The PDK used here is ASAP7 with modified .lib files: the timing, capacitance and power values were changed, while the .lef, .gds and wire RC files are unchanged. All results below are for the modified .lib, and differ from what the original PDK gives.

--- config.mk ---
export PLATFORM = asap7
export DESIGN_NAME = pc_fetch_unit
export DESIGN_NICKNAME = d
export VERILOG_FILES = /design/src/rtl/pc_fetch_unit.sv
export SDC_FILE = /design/constraint.sdc
export NUM_CORES = 1
export LEC_CHECK = 0
export ABC_AREA = 0
export BUFFER_PORTS_ARGS = -buffer_cell BUFx2_ASAP7_75t_R
export CAP_MARGIN = 20
export CORE_ASPECT_RATIO = 1.75
export CORE_UTILIZATION = 40
export CORNER = TC
export CTS_CLUSTER_DIAMETER = 8
export DETAILED_ROUTE_END_ITERATION = 8
export PLACE_DENSITY = 0.79
export SLEW_MARGIN = 20
export SYNTH_ARGS = -nofsm -noshare
export SYNTH_HDL_FRONTEND = slang
export SYNTH_SLANG_ARGS = --single-unit
export TC_NLDM_LIB_FILES = /design/modified/asap7sc7p5t_AO_RVT_TT_nldm_211120.lib /design/modified/asap7sc7p5t_INVBUF_RVT_TT_nldm_220122.lib /design/modified/asap7sc7p5t_OA_RVT_TT_nldm_211120.lib /design/modified/asap7sc7p5t_SIMPLE_RVT_TT_nldm_211120.lib /design/modified/asap7sc7p5t_SEQ_RVT_TT_nldm_220123.lib
--- constraint.sdc ---
# times in ps, capacitances in fF
create_clock -name clk -period 630 [get_ports clk]
set_input_delay 31.5 -clock clk [delete_from_list [all_inputs] [get_ports clk]]
set_output_delay 31.5 -clock clk [all_outputs]
set_load 2 [all_outputs]
--- src/rtl/pc_fetch_unit.sv ---
// Program counter and instruction-fetch stage: sequences PC, handshakes with imem, feeds IF/ID.
// Optional feature: define MISALIGN_TRAP_EN to trap misaligned redirect targets to TRAP_VEC.
module pc_fetch_unit #(
    parameter logic [31:0] RESET_PC     = 32'h0000_0000,
    parameter int unsigned FLUSH_CYCLES = 2,
    parameter logic [31:0] TRAP_VEC     = 32'h0000_0100
) (
    input  logic        clk,
    input  logic        rst,
    input  logic        stall,
    input  logic        take_branch,
    input  logic [31:0] branch_target,
    input  logic        jump,
    input  logic [31:0] jump_target,
    output logic        imem_req,
    output logic [31:0] imem_addr,
    input  logic        imem_ready,
    input  logic [31:0] imem_rdata,
    output logic        if_valid,
    output logic [31:0] if_instr,
    output logic [31:0] if_pc,
    output logic        flush,
    output logic        misalign_trap
);

    typedef enum logic [1:0] {
        ST_BOOT  = 2'd0,
        ST_FETCH = 2'd1,
        ST_FLUSH = 2'd2
    } state_e;

    localparam logic [31:0] NOP_INSTR = 32'h0000_0013;
    localparam logic [2:0]  FLUSH_INIT = (FLUSH_CYCLES == 0) ? 3'd0 : 3'(FLUSH_CYCLES - 1);

    state_e      state_q, state_d;
    logic [31:0] pc_q, pc_d;
    logic        if_valid_q, if_valid_d;
    logic [31:0] if_instr_q, if_instr_d;
    logic [31:0] if_pc_q, if_pc_d;
    logic        flush_q, flush_d;
    logic        trap_q, trap_d;
    logic [2:0]  flush_cnt_q, flush_cnt_d;

    logic        redirect;
    logic [31:0] raw_target;
    logic        misaligned;
    logic [31:0] redirect_pc;

    assign redirect   = take_branch | jump;
    assign raw_target = jump ? jump_target : branch_target;

`ifdef MISALIGN_TRAP_EN
    assign misaligned = (raw_target[1:0] != 2'b00);
`else
    assign misaligned = 1'b0;
`endif

    // Without the trap feature the low target bits are simply dropped.
    assign redirect_pc = misaligned ? TRAP_VEC : (raw_target & ~32'h3);

    always_comb begin
        // NOTE: every *_d defaults to its *_q (or pulse-clear) first so no path infers a latch.
        state_d     = state_q;
        pc_d        = pc_q;
        if_valid_d  = if_valid_q;
        if_instr_d  = if_instr_q;
        if_pc_d     = if_pc_q;
        flush_cnt_d = flush_cnt_q;
        flush_d     = 1'b0;
        trap_d      = 1'b0;

        if (redirect) begin
            pc_d       = redirect_pc;
            if_valid_d = 1'b0;
            flush_d    = 1'b1;
            trap_d     = misaligned;
            if (FLUSH_CYCLES != 0) begin
                state_d     = ST_FLUSH;
                flush_cnt_d = FLUSH_INIT;
            end else begin
                state_d = ST_FETCH;
            end
        end else begin
            unique case (state_q)
                ST_BOOT: state_d = ST_FETCH;
                ST_FETCH: begin
                    if (!stall) begin
                        if (imem_ready) begin
                            if_instr_d = imem_rdata;
                            if_pc_d    = pc_q;
                            if_valid_d = 1'b1;
                            pc_d       = pc_q + 32'd4;
                        end else begin
                            if_valid_d = 1'b0;
                        end
                    end
                end
                ST_FLUSH: begin
                    if_valid_d = 1'b0;
                    if (flush_cnt_q == 3'd0) begin
                        state_d = ST_FETCH;
                    end else begin
                        flush_cnt_d = flush_cnt_q - 3'd1;
                    end
                end
                default: state_d = ST_BOOT;
            endcase
        end
    end

    // NOTE: sequential state uses non-blocking assignments so all flops update together.
    always_ff @(posedge clk or posedge rst) begin
        if (rst) begin
            state_q     <= ST_BOOT;
            pc_q        <= RESET_PC;
            if_valid_q  <= 1'b0;
            if_instr_q  <= NOP_INSTR;
            if_pc_q     <= 32'h0;
            flush_q     <= 1'b0;
            trap_q      <= 1'b0;
            flush_cnt_q <= 3'd0;
        end else begin
            state_q     <= state_d;
            pc_q        <= pc_d;
            if_valid_q  <= if_valid_d;
            if_instr_q  <= if_instr_d;
            if_pc_q     <= if_pc_d;
            flush_q     <= flush_d;
            trap_q      <= trap_d;
            flush_cnt_q <= flush_cnt_d;
        end
    end

    assign imem_req      = (state_q == ST_FETCH);
    assign imem_addr     = pc_q;
    assign if_valid      = if_valid_q;
    assign if_instr      = if_instr_q;
    assign if_pc         = if_pc_q;
    assign flush         = flush_q;
    assign misalign_trap = trap_q;

endmodule
--- asap7_excerpts/config.mk ---
# From asap7/config.mk (excerpt)
# The design's config.mk overrides what is set with ?=.
export DONT_USE_CELLS          = *x1p*_ASAP7* *xp*_ASAP7*
export DONT_USE_CELLS          += SDF* ICG*
export MIN_ROUTING_LAYER       ?= M2
export MIN_CLK_ROUTING_LAYER   ?= M4
export MAX_ROUTING_LAYER       ?= M7
--- asap7_excerpts/tech.lef ---
# From asap7/lef/asap7_tech_1x_201209.lef (excerpt)
LAYER M1
  TYPE ROUTING ;
  DIRECTION VERTICAL ;
  PITCH 0.036 ;
  WIDTH 0.018 ;
END M1
LAYER M2
  TYPE ROUTING ;
  DIRECTION HORIZONTAL ;
  WIDTH 0.018 ;
  PITCH 0.045 0.036 ;
END M2
LAYER M3
  TYPE ROUTING ;
  DIRECTION VERTICAL ;
  PITCH 0.036 ;
  WIDTH 0.018 ;
END M3
LAYER M4
  TYPE ROUTING ;
  DIRECTION HORIZONTAL ;
  PITCH 0.048 ;
  WIDTH 0.024 ;
END M4
LAYER M5
  TYPE ROUTING ;
  DIRECTION VERTICAL ;
  PITCH 0.048 ;
  WIDTH 0.024 ;
END M5
LAYER M6
  TYPE ROUTING ;
  DIRECTION HORIZONTAL ;
  PITCH 0.064 ;
  WIDTH 0.032 ;
END M6
LAYER M7
  TYPE ROUTING ;
  DIRECTION VERTICAL ;
  PITCH 0.064 ;
  WIDTH 0.032 ;
  TYPE ROUTING ;
  DIRECTION VERTICAL ;
END M7
# From asap7/lef/asap7sc7p5t_28_R_1x_220121a.lef (excerpt)
SITE asap7sc7p5t
  CLASS CORE ;
  SIZE 0.054 BY 0.270 ;
END asap7sc7p5t
--- asap7_excerpts/setRC.tcl ---
# From asap7/setRC.tcl (excerpt)
# kohm/um and fF/um, for estimates until the routed wires are extracted.
set_layer_rc -layer M2 -resistance 4.62311E-02 -capacitance 1.84542E-01
set_layer_rc -layer M3 -resistance 3.63251E-02 -capacitance 1.53955E-01
set_layer_rc -layer M4 -resistance 2.03083E-02 -capacitance 1.89434E-01
set_layer_rc -layer M5 -resistance 1.93005E-02 -capacitance 1.71593E-01
set_layer_rc -layer M6 -resistance 1.18619E-02 -capacitance 1.76146E-01
set_layer_rc -layer M7 -resistance 1.25311E-02 -capacitance 1.47030E-01
set_wire_rc -signal -resistance 3.23151E-02 -capacitance 1.73323E-01
set_wire_rc -clock -resistance 5.13971E-02 -capacitance 1.44549E-01
--- asap7_excerpts/modified/cells.lib ---
/* Modified .lib (not the original ASAP7 values) */
/* An excerpt, not the whole library; the values are the modified ones that the flow read. Cells:
   for some kinds of gate, the type with the most total area after synthesis of the first run. Some
   cells of the worst setup path after layout of the first run are included. Some of that path's
   arcs have their delay table, with only the index points near the path's slews and loads. Further
   tables are examples, with their first few index points only. All files have the units and
   conditions of the first. Everything else is left out. */
/* /design/modified/asap7sc7p5t_AO_RVT_TT_nldm_211120.lib (modified) */
library (asap7sc7p5t_AO_RVT_TT_nldm_211120) {
  delay_model : table_lookup;
  capacitive_load_unit (1,ff);
  leakage_power_unit : "1pW";
  time_unit : "1ps";
  voltage_unit : "1V";
  nom_voltage : 0.7;
  lu_table_template (delay_template_7x7_x1) {
    variable_1 : input_net_transition;
    variable_2 : total_output_net_capacitance;
  }
  cell (AO21x1_ASAP7_75t_R) {
    area : 0.08748;
    leakage_power () {
      value : 228.106;
    }
    pin (Y) {
      direction : output;
      function : "(A1 * A2) + (B)";
      max_capacitance : 46.08;
      timing () {
        related_pin : "A1";
        timing_sense : positive_unate;
        timing_type : combinational;
        cell_rise (delay_template_7x7_x1) {
          index_1 ("5, 10, 20");
          index_2 ("0.72, 1.44, 2.88");
          values ( \
            "20.0259, 23.9565, 31.0987", \
            "21.3566, 25.2852, 32.421", \
            "23.8008, 27.7337, 34.8839" \
          );
        }
      }
    }
    pin (A1) {
      direction : input;
      capacitance : 0.66723;
    }
    pin (A2) {
      direction : input;
      capacitance : 0.684024;
    }
    pin (B) {
      direction : input;
      capacitance : 0.684884;
    }
  }
}
/* /design/modified/asap7sc7p5t_INVBUF_RVT_TT_nldm_220122.lib (modified) */
library (asap7sc7p5t_INVBUF_RVT_TT_nldm_211120) {
  lu_table_template (delay_template_7x7_x1) {
    variable_1 : input_net_transition;
    variable_2 : total_output_net_capacitance;
  }
  cell (BUFx2_ASAP7_75t_R) {
    area : 0.0729;
    leakage_power () {
      value : 196.453;
    }
    pin (Y) {
      direction : output;
      function : "A";
      max_capacitance : 92.16;
      timing () {
        related_pin : "A";
        timing_sense : positive_unate;
        timing_type : combinational;
        cell_rise (delay_template_7x7_x1) {
          index_1 ("5, 10");
          index_2 ("1.44, 2.88, 5.76");
          values ( \
            "24.3375, 29.1025, 37.6889", \
            "26.8922, 31.5571, 40.3009" \
          );
        }
      }
    }
    pin (A) {
      direction : input;
      capacitance : 0.566336;
    }
  }
  cell (INVx1_ASAP7_75t_R) {
    area : 0.04374;
    leakage_power () {
      value : 69.576;
    }
    pin (Y) {
      direction : output;
      function : "!A";
      max_capacitance : 46.08;
      timing () {
        related_pin : "A";
        timing_sense : negative_unate;
        timing_type : combinational;
        cell_rise (delay_template_7x7_x1) {
          index_1 ("20, 40, 80");
          index_2 ("1.44, 2.88");
          values ( \
            "21.2234, 29.4188", \
            "28.7711, 39.2482", \
            "39.0914, 53.8496" \
          );
        }
      }
    }
    pin (A) {
      direction : input;
      capacitance : 0.700519;
    }
  }
}
/* /design/modified/asap7sc7p5t_OA_RVT_TT_nldm_211120.lib (modified) */
library (asap7sc7p5t_OA_RVT_TT_nldm_211120) {
  lu_table_template (delay_template_7x7_x1) {
    variable_1 : input_net_transition;
    variable_2 : total_output_net_capacitance;
  }
  power_lut_template (power_template_7x7_x1) {
    variable_1 : input_transition_time;
    variable_2 : total_output_net_capacitance;
  }
  cell (OA21x2_ASAP7_75t_R) {
    area : 0.10206;
    leakage_power () {
      value : 213.386;
    }
    pin (Y) {
      direction : output;
      function : "(A1 * B) + (A2 * B)";
      max_capacitance : 92.16;
      timing () {
        related_pin : "A2";
        timing_sense : positive_unate;
        timing_type : combinational;
        cell_rise (delay_template_7x7_x1) {
          index_1 ("160, 320");
          index_2 ("1.44, 2.88");
          values ( \
            "68.1475, 73.9439", \
            "85.8444, 92.3112" \
          );
        }
      }
      internal_power () {
        related_pin : "B";
        when : "(!A1 * A2)";
        rise_power (power_template_7x7_x1) {
          index_1 ("5, 10, 20");
          index_2 ("1.44, 2.88, 5.76");
          values ( \
            "0.142455, 0.149339, 0.156323", \
            "0.139418, 0.146094, 0.153257", \
            "0.135986, 0.139076, 0.146856" \
          );
        }
      }
    }
    pin (A1) {
      direction : input;
      capacitance : 0.643433;
    }
    pin (A2) {
      direction : input;
      capacitance : 0.678474;
    }
    pin (B) {
      direction : input;
      capacitance : 0.664279;
    }
  }
}
/* /design/modified/asap7sc7p5t_SIMPLE_RVT_TT_nldm_211120.lib (modified) */
library (asap7sc7p5t_SIMPLE_RVT_TT_nldm_211120) {
  lu_table_template (delay_template_7x7_x1) {
    variable_1 : input_net_transition;
    variable_2 : total_output_net_capacitance;
  }
  power_lut_template (power_template_7x7_x1) {
    variable_1 : input_transition_time;
    variable_2 : total_output_net_capacitance;
  }
  cell (AND2x2_ASAP7_75t_R) {
    area : 0.08748;
    leakage_power () {
      value : 190.228;
    }
    pin (Y) {
      direction : output;
      function : "(A * B)";
      max_capacitance : 92.16;
    }
    pin (A) {
      direction : input;
      capacitance : 0.565491;
    }
    pin (B) {
      direction : input;
      capacitance : 0.615797;
    }
  }
  cell (AND2x4_ASAP7_75t_R) {
    area : 0.1458;
    pin (Y) {
      direction : output;
      function : "(A * B)";
      max_capacitance : 184.32;
      timing () {
        related_pin : "B";
        timing_sense : positive_unate;
        timing_type : combinational;
        cell_rise (delay_template_7x7_x1) {
          index_1 ("40, 80, 160");
          index_2 ("23.04, 46.08, 92.16");
          values ( \
            "60.1308, 87.732, 142.655", \
            "68.0194, 95.724, 150.772", \
            "78.3737, 106.107, 161.598" \
          );
        }
      }
    }
    pin (A) {
      direction : input;
      capacitance : 1.1967;
    }
    pin (B) {
      direction : input;
      capacitance : 1.15411;
    }
  }
  cell (AND4x1_ASAP7_75t_R) {
    area : 0.10206;
    pin (Y) {
      direction : output;
      function : "(A * B * C * D)";
      max_capacitance : 46.08;
      timing () {
        related_pin : "B";
        timing_sense : positive_unate;
        timing_type : combinational;
        cell_rise (delay_template_7x7_x1) {
          index_1 ("40, 80");
          index_2 ("5.76, 11.52, 23.04");
          values ( \
            "70.8601, 98.658, 153.338", \
            "79.3472, 107.424, 162.102" \
          );
        }
      }
    }
    pin (A) {
      direction : input;
      capacitance : 0.695705;
    }
    pin (B) {
      direction : input;
      capacitance : 0.64645;
    }
    pin (C) {
      direction : input;
      capacitance : 0.642686;
    }
    pin (D) {
      direction : input;
      capacitance : 0.664301;
    }
  }
  cell (NAND2x1_ASAP7_75t_R) {
    area : 0.08748;
    leakage_power () {
      value : 145.977;
    }
    pin (Y) {
      direction : output;
      function : "(!A) + (!B)";
      max_capacitance : 46.08;
      timing () {
        related_pin : "A";
        timing_sense : negative_unate;
        timing_type : combinational;
        cell_rise (delay_template_7x7_x1) {
          index_1 ("5, 10, 20");
          index_2 ("0.72, 1.44");
          values ( \
            "11.9337, 15.3425", \
            "13.9064, 17.4271", \
            "18.1133, 21.5677" \
          );
        }
      }
    }
    pin (A) {
      direction : input;
      capacitance : 1.18822;
    }
    pin (B) {
      direction : input;
      capacitance : 1.1884;
    }
  }
  cell (NOR2x1_ASAP7_75t_R) {
    area : 0.08748;
    leakage_power () {
      value : 173.973;
    }
    pin (Y) {
      direction : output;
      function : "(!A * !B)";
      max_capacitance : 46.08;
      timing () {
        related_pin : "A";
        timing_sense : negative_unate;
        timing_type : combinational;
        cell_rise (delay_template_7x7_x1) {
          index_1 ("5, 10, 20");
          index_2 ("0.72, 1.44");
          values ( \
            "12.3449, 16.0767", \
            "14.3448, 18.1061", \
            "17.5202, 21.7056" \
          );
        }
      }
    }
    pin (A) {
      direction : input;
      capacitance : 0.791074;
    }
    pin (B) {
      direction : input;
      capacitance : 0.803572;
    }
  }
  cell (OR3x1_ASAP7_75t_R) {
    area : 0.08748;
    leakage_power () {
      value : 106.689;
    }
    pin (Y) {
      direction : output;
      function : "(A) + (B) + (C)";
      max_capacitance : 46.08;
      timing () {
        related_pin : "A";
        timing_sense : positive_unate;
        timing_type : combinational;
        cell_rise (delay_template_7x7_x1) {
          index_1 ("5, 10, 20");
          index_2 ("0.72, 1.44, 2.88");
          values ( \
            "16.6309, 20.4562, 27.7259", \
            "18.7255, 22.5436, 29.8248", \
            "22.3193, 26.1466, 33.4357" \
          );
        }
      }
      internal_power () {
        related_pin : "C";
        rise_power (power_template_7x7_x1) {
          index_1 ("5, 10");
          index_2 ("0.72, 1.44");
          values ( \
            "0.0908025, 0.0946016", \
            "0.0874546, 0.0911831" \
          );
        }
      }
    }
    pin (A) {
      direction : input;
      capacitance : 0.692066;
    }
    pin (B) {
      direction : input;
      capacitance : 0.647083;
    }
    pin (C) {
      direction : input;
      capacitance : 0.647417;
    }
  }
  cell (TIEHIx1_ASAP7_75t_R) {
    area : 0.04374;
    leakage_power () {
      value : 1.67475;
    }
    pin (H) {
      direction : output;
      function : "1";
    }
  }
  cell (XNOR2x2_ASAP7_75t_R) {
    area : 0.16038;
    leakage_power () {
      value : 380.825;
    }
    pin (Y) {
      direction : output;
      function : "(A * B) + (!A * !B)";
      max_capacitance : 92.16;
      timing () {
        related_pin : "A";
        timing_sense : positive_unate;
        timing_type : combinational;
        when : "B";
        cell_rise (delay_template_7x7_x1) {
          index_1 ("5, 10, 20");
          index_2 ("1.44, 2.88, 5.76");
          values ( \
            "18.3222, 21.4143, 26.7245", \
            "19.2882, 22.3799, 27.6912", \
            "21.1692, 24.2507, 29.5421" \
          );
        }
      }
    }
    pin (A) {
      direction : input;
      capacitance : 0.758671;
    }
    pin (B) {
      direction : input;
      capacitance : 0.733471;
    }
  }
}
/* /design/modified/asap7sc7p5t_SEQ_RVT_TT_nldm_220123.lib (modified) */
library (asap7sc7p5t_SEQ_RVT_TT_nldm_220123) {
  lu_table_template (delay_template_7x7) {
    variable_1 : input_net_transition;
    variable_2 : total_output_net_capacitance;
  }
  power_lut_template (passive_power_template_7x1) {
    variable_1 : input_transition_time;
  }
  cell (DFFASRHQNx1_ASAP7_75t_R) {
    area : 0.37908;
    leakage_power () {
      value : 328.953;
    }
    pin (QN) {
      direction : output;
      function : "IQN";
      max_capacitance : 46.08;
      timing () {
        related_pin : "CLK";
        timing_sense : non_unate;
        timing_type : rising_edge;
        cell_fall (delay_template_7x7) {
          index_1 ("40, 80");
          index_2 ("2.88, 5.76");
          values ( \
            "85.7713, 100.55", \
            "94.8142, 109.597" \
          );
        }
      }
    }
    pin (CLK) {
      direction : input;
      capacitance : 0.50456;
      internal_power () {
        when : "(!D * !RESETN * !SETN * !QN)";
        rise_power (passive_power_template_7x1) {
          index_1 ("5, 10, 20");
          values ( \
            "0.253663, 0.250903, 0.246267" \
          );
        }
      }
    }
    pin (D) {
      direction : input;
      capacitance : 0.61223;
    }
    pin (RESETN) {
      direction : input;
      capacitance : 0.806371;
    }
    pin (SETN) {
      direction : input;
      capacitance : 1.1766;
    }
    ff (IQN,IQNN) {
      clear : "!SETN";
      clocked_on : "CLK";
      next_state : "!D";
      preset : "!RESETN";
    }
  }
}
The following results are with the modified .lib, not the original.
**Word level (Yosys, flattened, before mapping)**

Cells that the tools add are included.

- Divide/modulo/power cells: 0
- Bitwise operators: 3
- Shift operators: 0
- Reductions and logical operators: 11
- $lt $le $gt $ge: 0
- Add/sub/neg operators: 2
- Multiply operators: 0
- Muxes and demuxes: 16
- Equality and inequality tests: 7

Operator list:

| operator | number |
|---|---|
| two-way mux 32 bit | 5 |
| adder 32 x 3 -> 32 bit (second input constant) | 1 |
| two-way mux 3 bit | 3 |
| case mux 2 bit (3 select lines) | 1 |
| AND reduction 2 bit | 3 |
| nonzero test 2 bit | 3 |
| two-way mux 1 bit | 4 |
| two-way mux 2 bit | 2 |
| != test 2 x 1 -> 1 bit (second input constant) | 2 |
| AND reduction 4 bit | 1 |
| logical NOT 3 bit | 1 |
| != test 3 x 2 -> 1 bit (second input constant) | 1 |
| != test 3 bit (second input constant) | 1 |
| AND reduction 3 bit | 1 |
| nonzero test 3 bit | 1 |
| subtractor 3 x 1 -> 3 bit (second input constant) | 1 |
| equality test 2 x 1 -> 1 bit (second input constant) | 1 |
| equality test 2 bit (second input constant) | 1 |
| logical NOT 2 bit | 1 |
| != test 2 bit (second input constant) | 1 |
| inverter 1 bit | 2 |
| case mux 1 bit (2 select lines) | 1 |
| OR 1 bit | 1 |

- Memory bits (read-only): 0
- Bits in latches: 0
- Memories kept: 0
- Register bits: 103
- Memory bits (writable): 0
- Output and inout bits: 100
- Logic and storage cells: 46
- Bits of input ports: 102

**Logic depth before layout (Yosys ltp)**

Gate-level depths: netlist of the first run.

- Depth in word-level cells: 5
- Gate-level depth with buffers: 7
- Depth with buffers taken out: 5

**Worst setup path before layout of the first run**

OpenSTA, ideal clock, no wires.

- Path type: register to register
- Start: register pc_q[4], in the netlist imem_addr[4]
- End: register pc_q[17], in the netlist imem_addr[17]
- Data required time: 604.2 ps
- Cell stages (with the launch flop): 7
- Buffers on the path: 1
- Data arrival time: 346.9 ps
- Slack: 257.2 ps
- Library setup time: 25.8 ps
- Clock period less this slack: 372.8 ps
- Cell sequence: DFFASRHQNx1 OR2x2 OR4x1 BUFx3 OR5x1 NAND3x1 AND3x1

- Longest elaborated chain between the ends: 5

Ends and longest elaborated chain:

| element | line | source |
|---|---|---|
| from (decl) | 36 | `logic [31:0] pc_q, pc_d;` |
| from (signal assigned) | 124 | `pc_q <= pc_d;` |
| adder 32 x 3 -> 32 bit | 92 | `pc_d = pc_q + 32'd4;` |
| two-way mux 32 bit | 88 | `if (imem_ready) begin` |
| two-way mux 32 bit | 87 | `if (!stall) begin` |
| two-way mux 32 bit | 84 | `unique case (state_q)` |
| two-way mux 32 bit | 72 | `if (redirect) begin` |

Every way passes these cells. The select of a mux whose other input is x is not followed.
A chain may end at the register's enable or synchronous reset.

**Worst setup path in the final report of the first run**

- Start: register state_q[0]
- End: register if_pc_q[19], in the netlist if_pc[19]

- Longest elaborated chain between the ends: 2

Ends and longest elaborated chain:

| element | line | source |
|---|---|---|
| from (decl) | 35 | `state_e state_q, state_d;` |
| from (signal assigned) | 123 | `state_q <= state_d;` |
| equality test 2 x 1 -> 1 bit | 84 |  |
| AND reduction 4 bit (no line) | -- |  |
| to (signal assigned) | 127 | `if_pc_q <= if_pc_d;` |
| to (decl) | 39 | `logic [31:0] if_pc_q, if_pc_d;` |

Every way passes these cells.

**Cells and area after synthesis of the first run, for the excerpt's cell types**

Instances and area:

| library cell | number | area of all instances (um2) |
|---|---|---|
| DFFASRHQNx1 | 99 | 37.529 |
| OR3x1 | 85 | 7.436 |
| OA21x2 | 67 | 6.838 |
| INVx1 | 109 | 4.768 |
| AND2x2 | 41 | 3.587 |
| AO21x1 | 37 | 3.237 |
| XNOR2x2 | 14 | 2.245 |
| BUFx2 | 29 | 2.114 |
| NAND2x1 | 9 | 0.787 |
| NOR2x1 | 5 | 0.437 |
| AND4x1 | 3 | 0.306 |
| AND2x4 | 1 | 0.146 |
| TIEHIx1 | 1 | 0.044 |
| types not in the excerpt (21) | 95 | 11.810 |
| all cells | 595 | 81.284 |

**Worst setup path after layout of the first run, arc by arc**

Loads are pin plus wire capacitance. Wire resistance can move a delay away from a plain table lookup.

- Path type: register to register
- Launch clock arrival: 102.0 ps

Arc by arc:

| library cell | arc | edges | input wire delay (ps) | input slew (ps) | fanout | load capacitance (fF) | arc delay (ps) |
|---|---|---|---|---|---|---|---|
| DFFASRHQNx1 | CLK->QN | rise->fall | 0.0 | 45.7 | 8 | 5.75 | 101.5 |
| INVx1 | A->Y | fall->rise | 0.4 | 63.6 | 4 | 2.77 | 46.8 |
| AND4x1 | B->Y | rise->rise | 0.1 | 55.2 | 11 | 13.27 | 108.1 |
| AND2x4 | B->Y | rise->rise | 3.4 | 155.2 | 63 | 53.69 | 102.7 |
| OA21x2 | A2->Y | rise->rise | 22.4 | 176.9 | 1 | 0.95 | 68.0 |

- Data arrival time: 555.7 ps
- Data required time: 708.4 ps
- Slack: 152.7 ps

The following results are with the modified .lib, not the original.
==> results.cfg, run 1 <==
[run_status]
status = complete, no violations

[synthesis]
synthDistinctLibCells = 34
synth_top_cell_area_share_pct = 46.2
synth_seq_cells = 99
synthArstFlopShare_pct = 100
syn_avg_cell_area_um2 = 0.137
ys_top_cells_by_area = DFFASRHQNx1 (46%), OR3x1 (9.1%), OA21x2 (8.4%)
synth_ff_type = DFFASRHQNx1
syn_inst = 595
yosysSeqAreaShare_pct = 46.2
netlist_area_um2 = 81.3
synth_top_cell_by_area = DFFASRHQNx1
yosysWarnings = 1

[cells_and_area]
final_cell_mix = BUFx2 (273), INVx1 (107), DFFASRHQNx1 (99), TIEHIx1 (99), OR3x1 (85)
layout-drive-gt1-share_pct = 48.0
final_nets = 1044
final_cells = 1085
final_area_um2 = 109
nFillCells = 991
area_delta_synth_final_pct = 33.6
antenna_cells = 0
final_common_cell = BUFx2
multi_input_area_um2 = 35.3
post-route-util_pct = 54.2
regArea_um2 = 37.5

[route]
dr.pass1.iters = 4
drt_first_iter_violations = 131
wl_mm = 2.02
wl_per_cell_um = 1.86
drc = 0
ant_nets = 0
route.vias.total = 6738
vias_per_cell = 6.21

[timing]
tightest_slew_ps = 223
rsz0062_at_grt = false
finalClockSkew_ps = 8.49
relSlewSlack_pct = 30.4
setup_viol = 0
period_needed_ps = 477
hold_viol_final = 0
finalCritPeriodShare_pct = 75.8
fin_setup_tns_ps = 0
fin_ws_ps = 153
slew_viol_final = 0
clock.fmax_ghz = 2.10

[placement]
port_buffers = 192
gp_congestion = 0.545
hpwl_mm = 1.44
post-place-ws_ps = 117
dpl_cell_area_um2 = 101
dp_cells = 989

[setup_path]
start_kind = flip-flop
endpoint_kind = flip-flop
crit_path_max_fanout = 63
ff2ff_path_depth = 4
cp_data_required_time_ps = 708
cp.arrival_ps = 556
r2r_start = state_q[0]$_DFFE_PP0P_
setup.worst_path.start = state_q[0]$_DFFE_PP0P_
critical_path_class = reg -> reg

[global_route]
grt_pass1_vias = 6499
grt.total_usage_pct = 9.19
grt_overflow = 0
grt_pass1_wl_mm = 3.17
grt_max_degree = 92

[floorplanning]
die-width_um = 12.8
io-pin-count = 202
die_area_um2 = 266
core_um2 = 200
start_util_pct = 40.6
fp-row-count = 69
die-height_um = 20.9

[pwr]
ir_drop_v = 0.00147
p_leak_nw = 107
p_per_area_nw_per_um2 = 3060

[clocking]
path_clk_slew_ps = 46
clk_latency_ps = 102
cts_made_buffers = 9
clockBufferDepth = 2
ctsResizeCount = 0
clock-root-buffer = BUFx4
h-tree-depth = 3
cts_tree = done
clock_sinks = 99

[min_path]
hold_path.class = in -> async

[run]
drv_cap = 0
-- layer usage --
| layer | track usage [%] | routed length [um] |
|---|---|---|
| M2 | 18.0 | 646 |
| M3 | 20.5 | 1070 |
| M4 | 2.41 | 193 |
| M5 | 3.67 | 111 |
| M6 | 0 | 0 |
| M7 | 0 | 0 |
-- cells in the mapped netlist (all sizes together) (2+ instances only) --
library cell    n
AND2           42
AND4            3
OA211           8
NAND3           2
OR3            86
AO21           37
BUF            43
OA21           67
OR4            10
NOR2            6
OR2            10
OAI21           6
NAND2           9
AOI21           2
DFFASRHQN      99
OR5            13
XNOR2          14
AO31           11
OA221           2
AND3            8
INV           111
-- flip-flops by register name, summed over array words and instances (netlist names) --
signal and count:
flush 1, flush_cnt_q 3, if_instr 32, if_pc 30, if_valid 1, imem_addr 30
state_q 2
-- layout make-up --
type / instances / share of cell area [%]
multi-input cells: 340 / 32.5
flip-flops and latches: 99 / 34.6
repair buffers: 277 / 18.7
tie cells: 104 / 4.19
clock inverters: 5 / 0.363
inverters: 111 / 4.59
well taps: 138 / 3.71
clock buffers: 11 / 1.32
-- through the flow --
step | total power, mW | hold WS, ps
after floorplan | 0.194 | 47.8
after detailed placement | 0.218 | 78.5
after global placement | 0.217 | 78.3
after CTS | 0.333 | 0.991
after global routing | 0.343 | 1.08
final | 0.332 | 2.78
-- power by group --
| group | switching, mW | total (mW) | internal, mW |
|---|---|---|---|
| clock | 0.0698 | 0.110 | 0.0404 |
| sequential | 0.00906 | 0.131 | 0.122 |
| combinational | 0.0489 | 0.0912 | 0.0422 |
-- worst max-delay path, cell delays in order (launching register included) --
cell	delay, ps
DFFASRHQNx1	102
INVx1	47
AND4x1	108
AND2x4	103
OA21x2	68
-- worst paths after layout --
kind / to / slack [ps]
min: if_instr[14]$_DFFE_PP0P_ / 3
max: if_pc[19]$_DFFE_PP0P_ / 153
min reg2reg: flush_cnt_q[2]$_DFFE_PP0P_ / 86
max in group asynchronous: if_pc[20]$_DFFE_PP0P_ / 474
min in group clk: imem_addr[9]$_DFFE_PP0P_ / 8
max reg2reg: if_pc[19]$_DFFE_PP0P_ / 153
-- kinds of logic after synthesis --
family,Yosys count,synth area share (%)
other,2,0.108
AND/OR/NAND/NOR,190,21.6
AO/OA/AOI/OAI,136,19.1
flip-flops,99,46.2
buffers and inverters,154,10.3
XOR/XNOR,14,2.76
-- what timing repair did --
item                      in CTS  in global routing
hold buffers                  78                  2
hold endpoints to repair     112                  2
setup buffers                  0                  0
(Power assumes the default switching activity.)
==> run 2: changes to the inputs <==
--- a/config.mk
+++ b/config.mk
@@ -13,7 +13,7 @@
 export CORNER = TC
 export CTS_CLUSTER_DIAMETER = 8
 export DETAILED_ROUTE_END_ITERATION = 8
-export PLACE_DENSITY = 0.79
+export PLACE_DENSITY = 0.77
 export SLEW_MARGIN = 20
 export SYNTH_ARGS = -nofsm -noshare
 export SYNTH_HDL_FRONTEND = slang
==> constraint.sdc (replaced) <==
# times in ps, capacitances in fF
create_clock -name clk -period 455 [get_ports clk]
set_input_delay 22.75 -clock clk [delete_from_list [all_inputs] [get_ports clk]]
set_output_delay 22.75 -clock clk [all_outputs]
set_load 2 [all_outputs]
The following results are with the modified .lib, not the original.
==> run 2 against run 1 <==
- flip-flop and latch count stayed put
- largest power group unchanged
- non-clock buffer count is 28 higher
- critical endpoint is now imem_addr[14]$_DFFE_PP0P_
- final cell count is 2.6% higher
- combinational power is 45% higher
- sequential share of layout area is 0.74 points lower
- power is 38% higher
==> results.cfg, run 2 (synthesized netlist as in run 1, its figures left out) <==
[run_status]
status = complete, no violations

[setup_path]
reg2reg_to = imem_addr[14]$_DFFE_PP0P_
r2r_start = imem_addr[4]$_DFFE_PP0P_
ff2ff_path_depth = 6
crit_path_max_fanout = 10
cp.arrival_ps = 515
endpoint_kind = flip-flop
critical_path_class = reg -> reg
reg2reg_setup_slack_ps = 23
start_kind = flip-flop
cp_data_required_time_ps = 538

[cells_and_area]
regArea_um2 = 37.5
final_cell_mix = BUFx2 (294), INVx1 (107), DFFASRHQNx1 (99), TIEHIx1 (99), OR3x1 (85)
final_common_cell = BUFx2
antenna_cells = 0
area_delta_synth_final_pct = 36.5
nFillCells = 1011
multi_input_area_um2 = 35.3
final_nets = 1072
post-route-util_pct = 55.4
largest_register_ffs = 32
layout-drive-gt1-share_pct = 49.5

[timing]
setup_viol = 0
fin_ws_ps = 22.5
relSlewSlack_pct = 30.9
tightest_slew_ps = 221
period_needed_ps = 432
fin_setup_tns_ps = 0
rsz0062_at_grt = false
finalCritPeriodShare_pct = 95.0
finalClockSkew_ps = 7.82
hold_viol_final = 0
clock.fmax_ghz = 2.31
slew_viol_final = 0
hold_ws_ps = 2.18

[clocking]
clock-root-buffer = BUFx4
cts_made_buffers = 9
clockBufferDepth = 2
cts_tree = done
cts_setup_buffers = 0
path_clk_slew_ps = 42
clk_latency_ps = 100
h-tree-depth = 3
clock_sinks = 99
ctsResizeCount = 0

[route]
drc = 0
routed-wl-m4_um = 197
route.vias.total = 6942
wl_per_cell_um = 1.88
vias_per_cell = 6.24
ant_nets = 0
wl_mm = 2.09
dr.pass1.iters = 4
wl_m2_um = 663
drt_first_iter_violations = 155
m3_length_mm = 1.11

[floorplanning]
die-height_um = 20.9
start_util_pct = 40.6
die-width_um = 12.8
io-pin-count = 202
die_area_um2 = 266
fp-row-count = 69
core_um2 = 200

[placement]
post-place-ws_ps = 39.7
port_buffers = 192
gp_congestion = 0.547
hpwl_mm = 1.47

[global_route]
grt.total_usage_pct = 9.36
grt_overflow = 0
grt_pass1_wl_mm = 3.24
grt_pass1_vias = 6606
grt_max_degree = 64

[pwr]
ir_drop_v = 0.00193
p_leak_nw = 112
p_per_area_nw_per_um2 = 4140

[run]
drv_cap = 0

[min_path]
hold_path.class = in -> async
==> run 2: changes by cell type in the layout (fill, tap and decap cells not counted), sizes merged <==
cell and delta:
INV -1, BUF +29
==> run 2: cell type report <==
cell class / count / area share, %
well taps: 138 / 3.63
repair buffers: 305 / 20.5
inverters: 111 / 4.48
clock inverters: 4 / 0.223
tie cells: 104 / 4.10
clock buffers: 12 / 1.39
flip-flops and latches: 99 / 33.8
multi-input cells: 340 / 31.8
==> run 2: critical path, stage by stage, from the launching register on <==
cell and delay (ps):
DFFASRHQNx1 89, OR2x2 46, OR4x1 85, OR5x1 91
NOR2x1 22, OA222x2 53, BUFx2 28
==> run 2: worst max path at each step <==
stage                                     end  cells after the start                startpoint  slack, ps
floorplan           imem_addr[17]$_DFFE_PP0P_                      6  imem_addr[4]$_DFFE_PP0P_         82
detailed placement      if_pc[24]$_DFFE_PP0P_                      4    state_q[0]$_DFFE_PP0P_         40
CTS                 imem_addr[14]$_DFFE_PP0P_                      6  imem_addr[4]$_DFFE_PP0P_         24
global route        imem_addr[14]$_DFFE_PP0P_                      6  imem_addr[4]$_DFFE_PP0P_         12
finish              imem_addr[14]$_DFFE_PP0P_                      6  imem_addr[4]$_DFFE_PP0P_         23
global placement      if_instr[1]$_DFFE_PP1P_                      4    state_q[0]$_DFFE_PP0P_         41
==> run 2: power breakdown <==
group	switching, mW	leakage [nW]	total [mW]	internal (mW)
clock	0.0913	3.19	0.148	0.0565
sequential	0.0121	17.3	0.180	0.168
combinational	0.0696	91.1	0.132	0.0619
total	0.173	112	0.460	0.287
==> run 2: layer usage <==
metal	part of all wire, %	GRT usage, %	vias up
M7	0	0	-
M6	0	0	0
M5	5.5	3.64	0
M4	9.4	2.55	118
M3	53	20.6	481
M2	32	18.7	3738
M1	-	-	2605
==> run 2: per-stage QoR <==
step | total power, mW | instance area, um^2 | std cells
after detailed placement | 0.303 | 102 | 996
after global routing | 0.477 | 111 | 1113
after floorplan | 0.269 | 85.8 | 697
final | 0.460 | 111 | 1113
after CTS | 0.461 | 110 | 1102
after global placement | 0.302 | 102 | 996
==> run 2: repair_timing <==
item / in CTS / in global routing
setup endpoints to repair: 0 / 0
hold buffers: 90 / 11
endpoints found under the hold margin: 118 / 11
==> run 3: changes to the inputs <==
--- a/config.mk
+++ b/config.mk
@@ -11,6 +11,7 @@
 export CORE_ASPECT_RATIO = 1.75
 export CORE_UTILIZATION = 40
 export CORNER = TC
+export CTS_BUF_LIST = BUFx8_ASAP7_75t_R
 export CTS_CLUSTER_DIAMETER = 8
 export DETAILED_ROUTE_END_ITERATION = 8
 export PLACE_DENSITY = 0.77
==> constraint.sdc (replaced) <==
# times in ps, capacitances in fF
create_clock -name clk -period 500 [get_ports clk]
set_input_delay 25 -clock clk [delete_from_list [all_inputs] [get_ports clk]]
set_output_delay 25 -clock clk [all_outputs]
set_load 2 [all_outputs]
The following results are with the modified .lib, not the original.
==> run 3 against run 2 <==
- clock-buffer cell count down 3
- wire length down 3.8%
- core utilization down 1.7 points
- first-iteration DRC count down 7.1%
- combinational power down 15%
- maximum frequency down 7.4%
- design area down 3.0%
- critical path depth down 2
- final cell count down 4.9%
- clock power up 7%
- setup slack better by 11 ps
- critical endpoint is now if_pc[15]$_DFFE_PP0P_
- largest cell class unchanged
- highest routed layer unchanged
==> results.cfg, run 3 (synthesized netlist as in run 1, its figures left out) <==
[global_route]
grt_max_degree = 64
grt_overflow = 0
grt_pass1_vias = 6326
grt_pass1_wl_mm = 3.13
grt.total_usage_pct = 9.09

[cells_and_area]
final_area_um2 = 108
antenna_cells = 0
final_cell_mix = BUFx2 (239), INVx1 (107), DFFASRHQNx1 (99), TIEHIx1 (99), OR3x1 (85)
final_common_cell = BUFx2
area_delta_synth_final_pct = 32.4
layout-drive-gt1-share_pct = 46.5
largest_register_ffs = 32
final_nets = 1017

[setup_path]
r2r_start = state_q[0]$_DFFE_PP0P_
critical_path_class = reg -> reg
reg2reg_setup_slack_ps = 33
setup.worst_path.start = state_q[0]$_DFFE_PP0P_
endpoint_kind = flip-flop
cp_data_required_time_ps = 563
crit_path_max_fanout = 63
start_kind = flip-flop
crit_end = if_pc[15]$_DFFE_PP0P_
cp.arrival_ps = 530
ff2ff_path_depth = 4
reg2reg_to = if_pc[15]$_DFFE_PP0P_

[timing]
setup_viol = 0
slew_viol_final = 0
period_needed_ps = 467
relSlewSlack_pct = 29.1
clock.fmax_ghz = 2.14
rsz0062_at_grt = false
tightest_slew_ps = 227
fin_setup_tns_ps = 0
finalCritPeriodShare_pct = 93.4
hold_ws_ps = 2.35
finalClockSkew_ps = 8.01
hold_viol_final = 0

[min_path]
hold_start = imem_rdata[5]
hold_path.class = in -> reg
hold_path_depth = 3

[floorplanning]
die-width_um = 12.8
die-height_um = 20.9
core_um2 = 200
fp-row-count = 69
io-pin-count = 202
die_area_um2 = 266
start_util_pct = 40.6

[run]
drv_cap = 0

[placement]
port_buffers = 192
gp_congestion = 0.554
hpwl_mm = 1.49
dpl_cell_area_um2 = 102

[clocking]
path_clk_slew_ps = 29
cts_made_buffers = 9
cts_setup_buffers = 0
clk_latency_ps = 87
clockBufferDepth = 2
clock-root-buffer = BUFx8
cts_tree = done
h-tree-depth = 3
ctsResizeCount = 0
clock_sinks = 99
ctsHoldBuffers = 44

[route]
drc = 0
dr.pass1.iters = 3
drt_first_iter_violations = 144
wl_per_cell_um = 1.90
ant_nets = 0
route.vias.total = 6571
wl_mm = 2.01
vias_per_cell = 6.21

[pwr]
p_leak_nw = 107
ir_drop_v = 0.00247
p_per_area_nw_per_um2 = 4040

[run_status]
status = complete, no violations
-- run 3: worst min-delay path by stage --
stage	to	slack, ps
2_1_floorplan	imem_addr[16]$_DFFE_PP0P_	41
3_3_place_gp	imem_addr[18]$_DFFE_PP0P_	72
3_5_place_dp	imem_addr[16]$_DFFE_PP0P_	72
4_1_cts	imem_addr[25]$_DFFE_PP0P_	0.2
5_1_grt	imem_addr[13]$_DFFE_PP0P_	0.4
6_report	if_instr[5]$_DFFE_PP0P_	2
-- run 3: metal layers --
metal	share of wire, %	up-vias	routed length (um)	track usage, %
M3	53	424	1070	20.1
M7	0	-	0	0
M1	-	2495	-	-
M6	0	0	0	0
M4	8.9	119	178	2.58
M5	5.8	0	117	3.79
M2	32	3533	646	17.6
-- run 3: metrics by stage --
| stage | util, % | setup WS (ps) | instances | total power, mW |
|---|---|---|---|---|
| global placement | 50.8 | 56.8 | 995 | 0.275 |
| floorplan | - | 127 | 697 | 0.244 |
| finish | 53.7 | 33.1 | 1058 | 0.435 |
| CTS | 53.6 | 56.2 | 1055 | 0.437 |
| detailed placement | 50.8 | 58.5 | 995 | 0.276 |
| global route | 53.7 | 18.7 | 1058 | 0.451 |
-- run 3: worst max-delay path, cell delays in order, from the launching register on --
cell and delay [ps]:
DFFASRHQNx1 96, INVx1 46, AND4x1 94, AND2x4 87
OA21x2 72
-- run 3: power breakdown --
| group | internal [mW] | leakage, nW | total, mW | switching, mW |
|---|---|---|---|---|
| registers | 0.154 | 17.3 | 0.165 | 0.0112 |
| logic | 0.0509 | 85.6 | 0.112 | 0.0607 |
| clock network | 0.0612 | 4.23 | 0.158 | 0.0972 |
| total | 0.266 | 107 | 0.435 | 0.169 |
-- run 3: layout make-up --
type | count | area [um^2]
Timing Repair Buffer | 250 | 18.7
Clock buffer | 9 | 1.57
Tie cell | 104 | 4.55
Tap cell | 138 | 4.02
Fill cell | 1063 | 92.6
Sequential cell | 99 | 37.5
Inverter | 111 | 4.97
Multi-Input combinational cell | 340 | 35.3
Clock inverter | 7 | 0.889
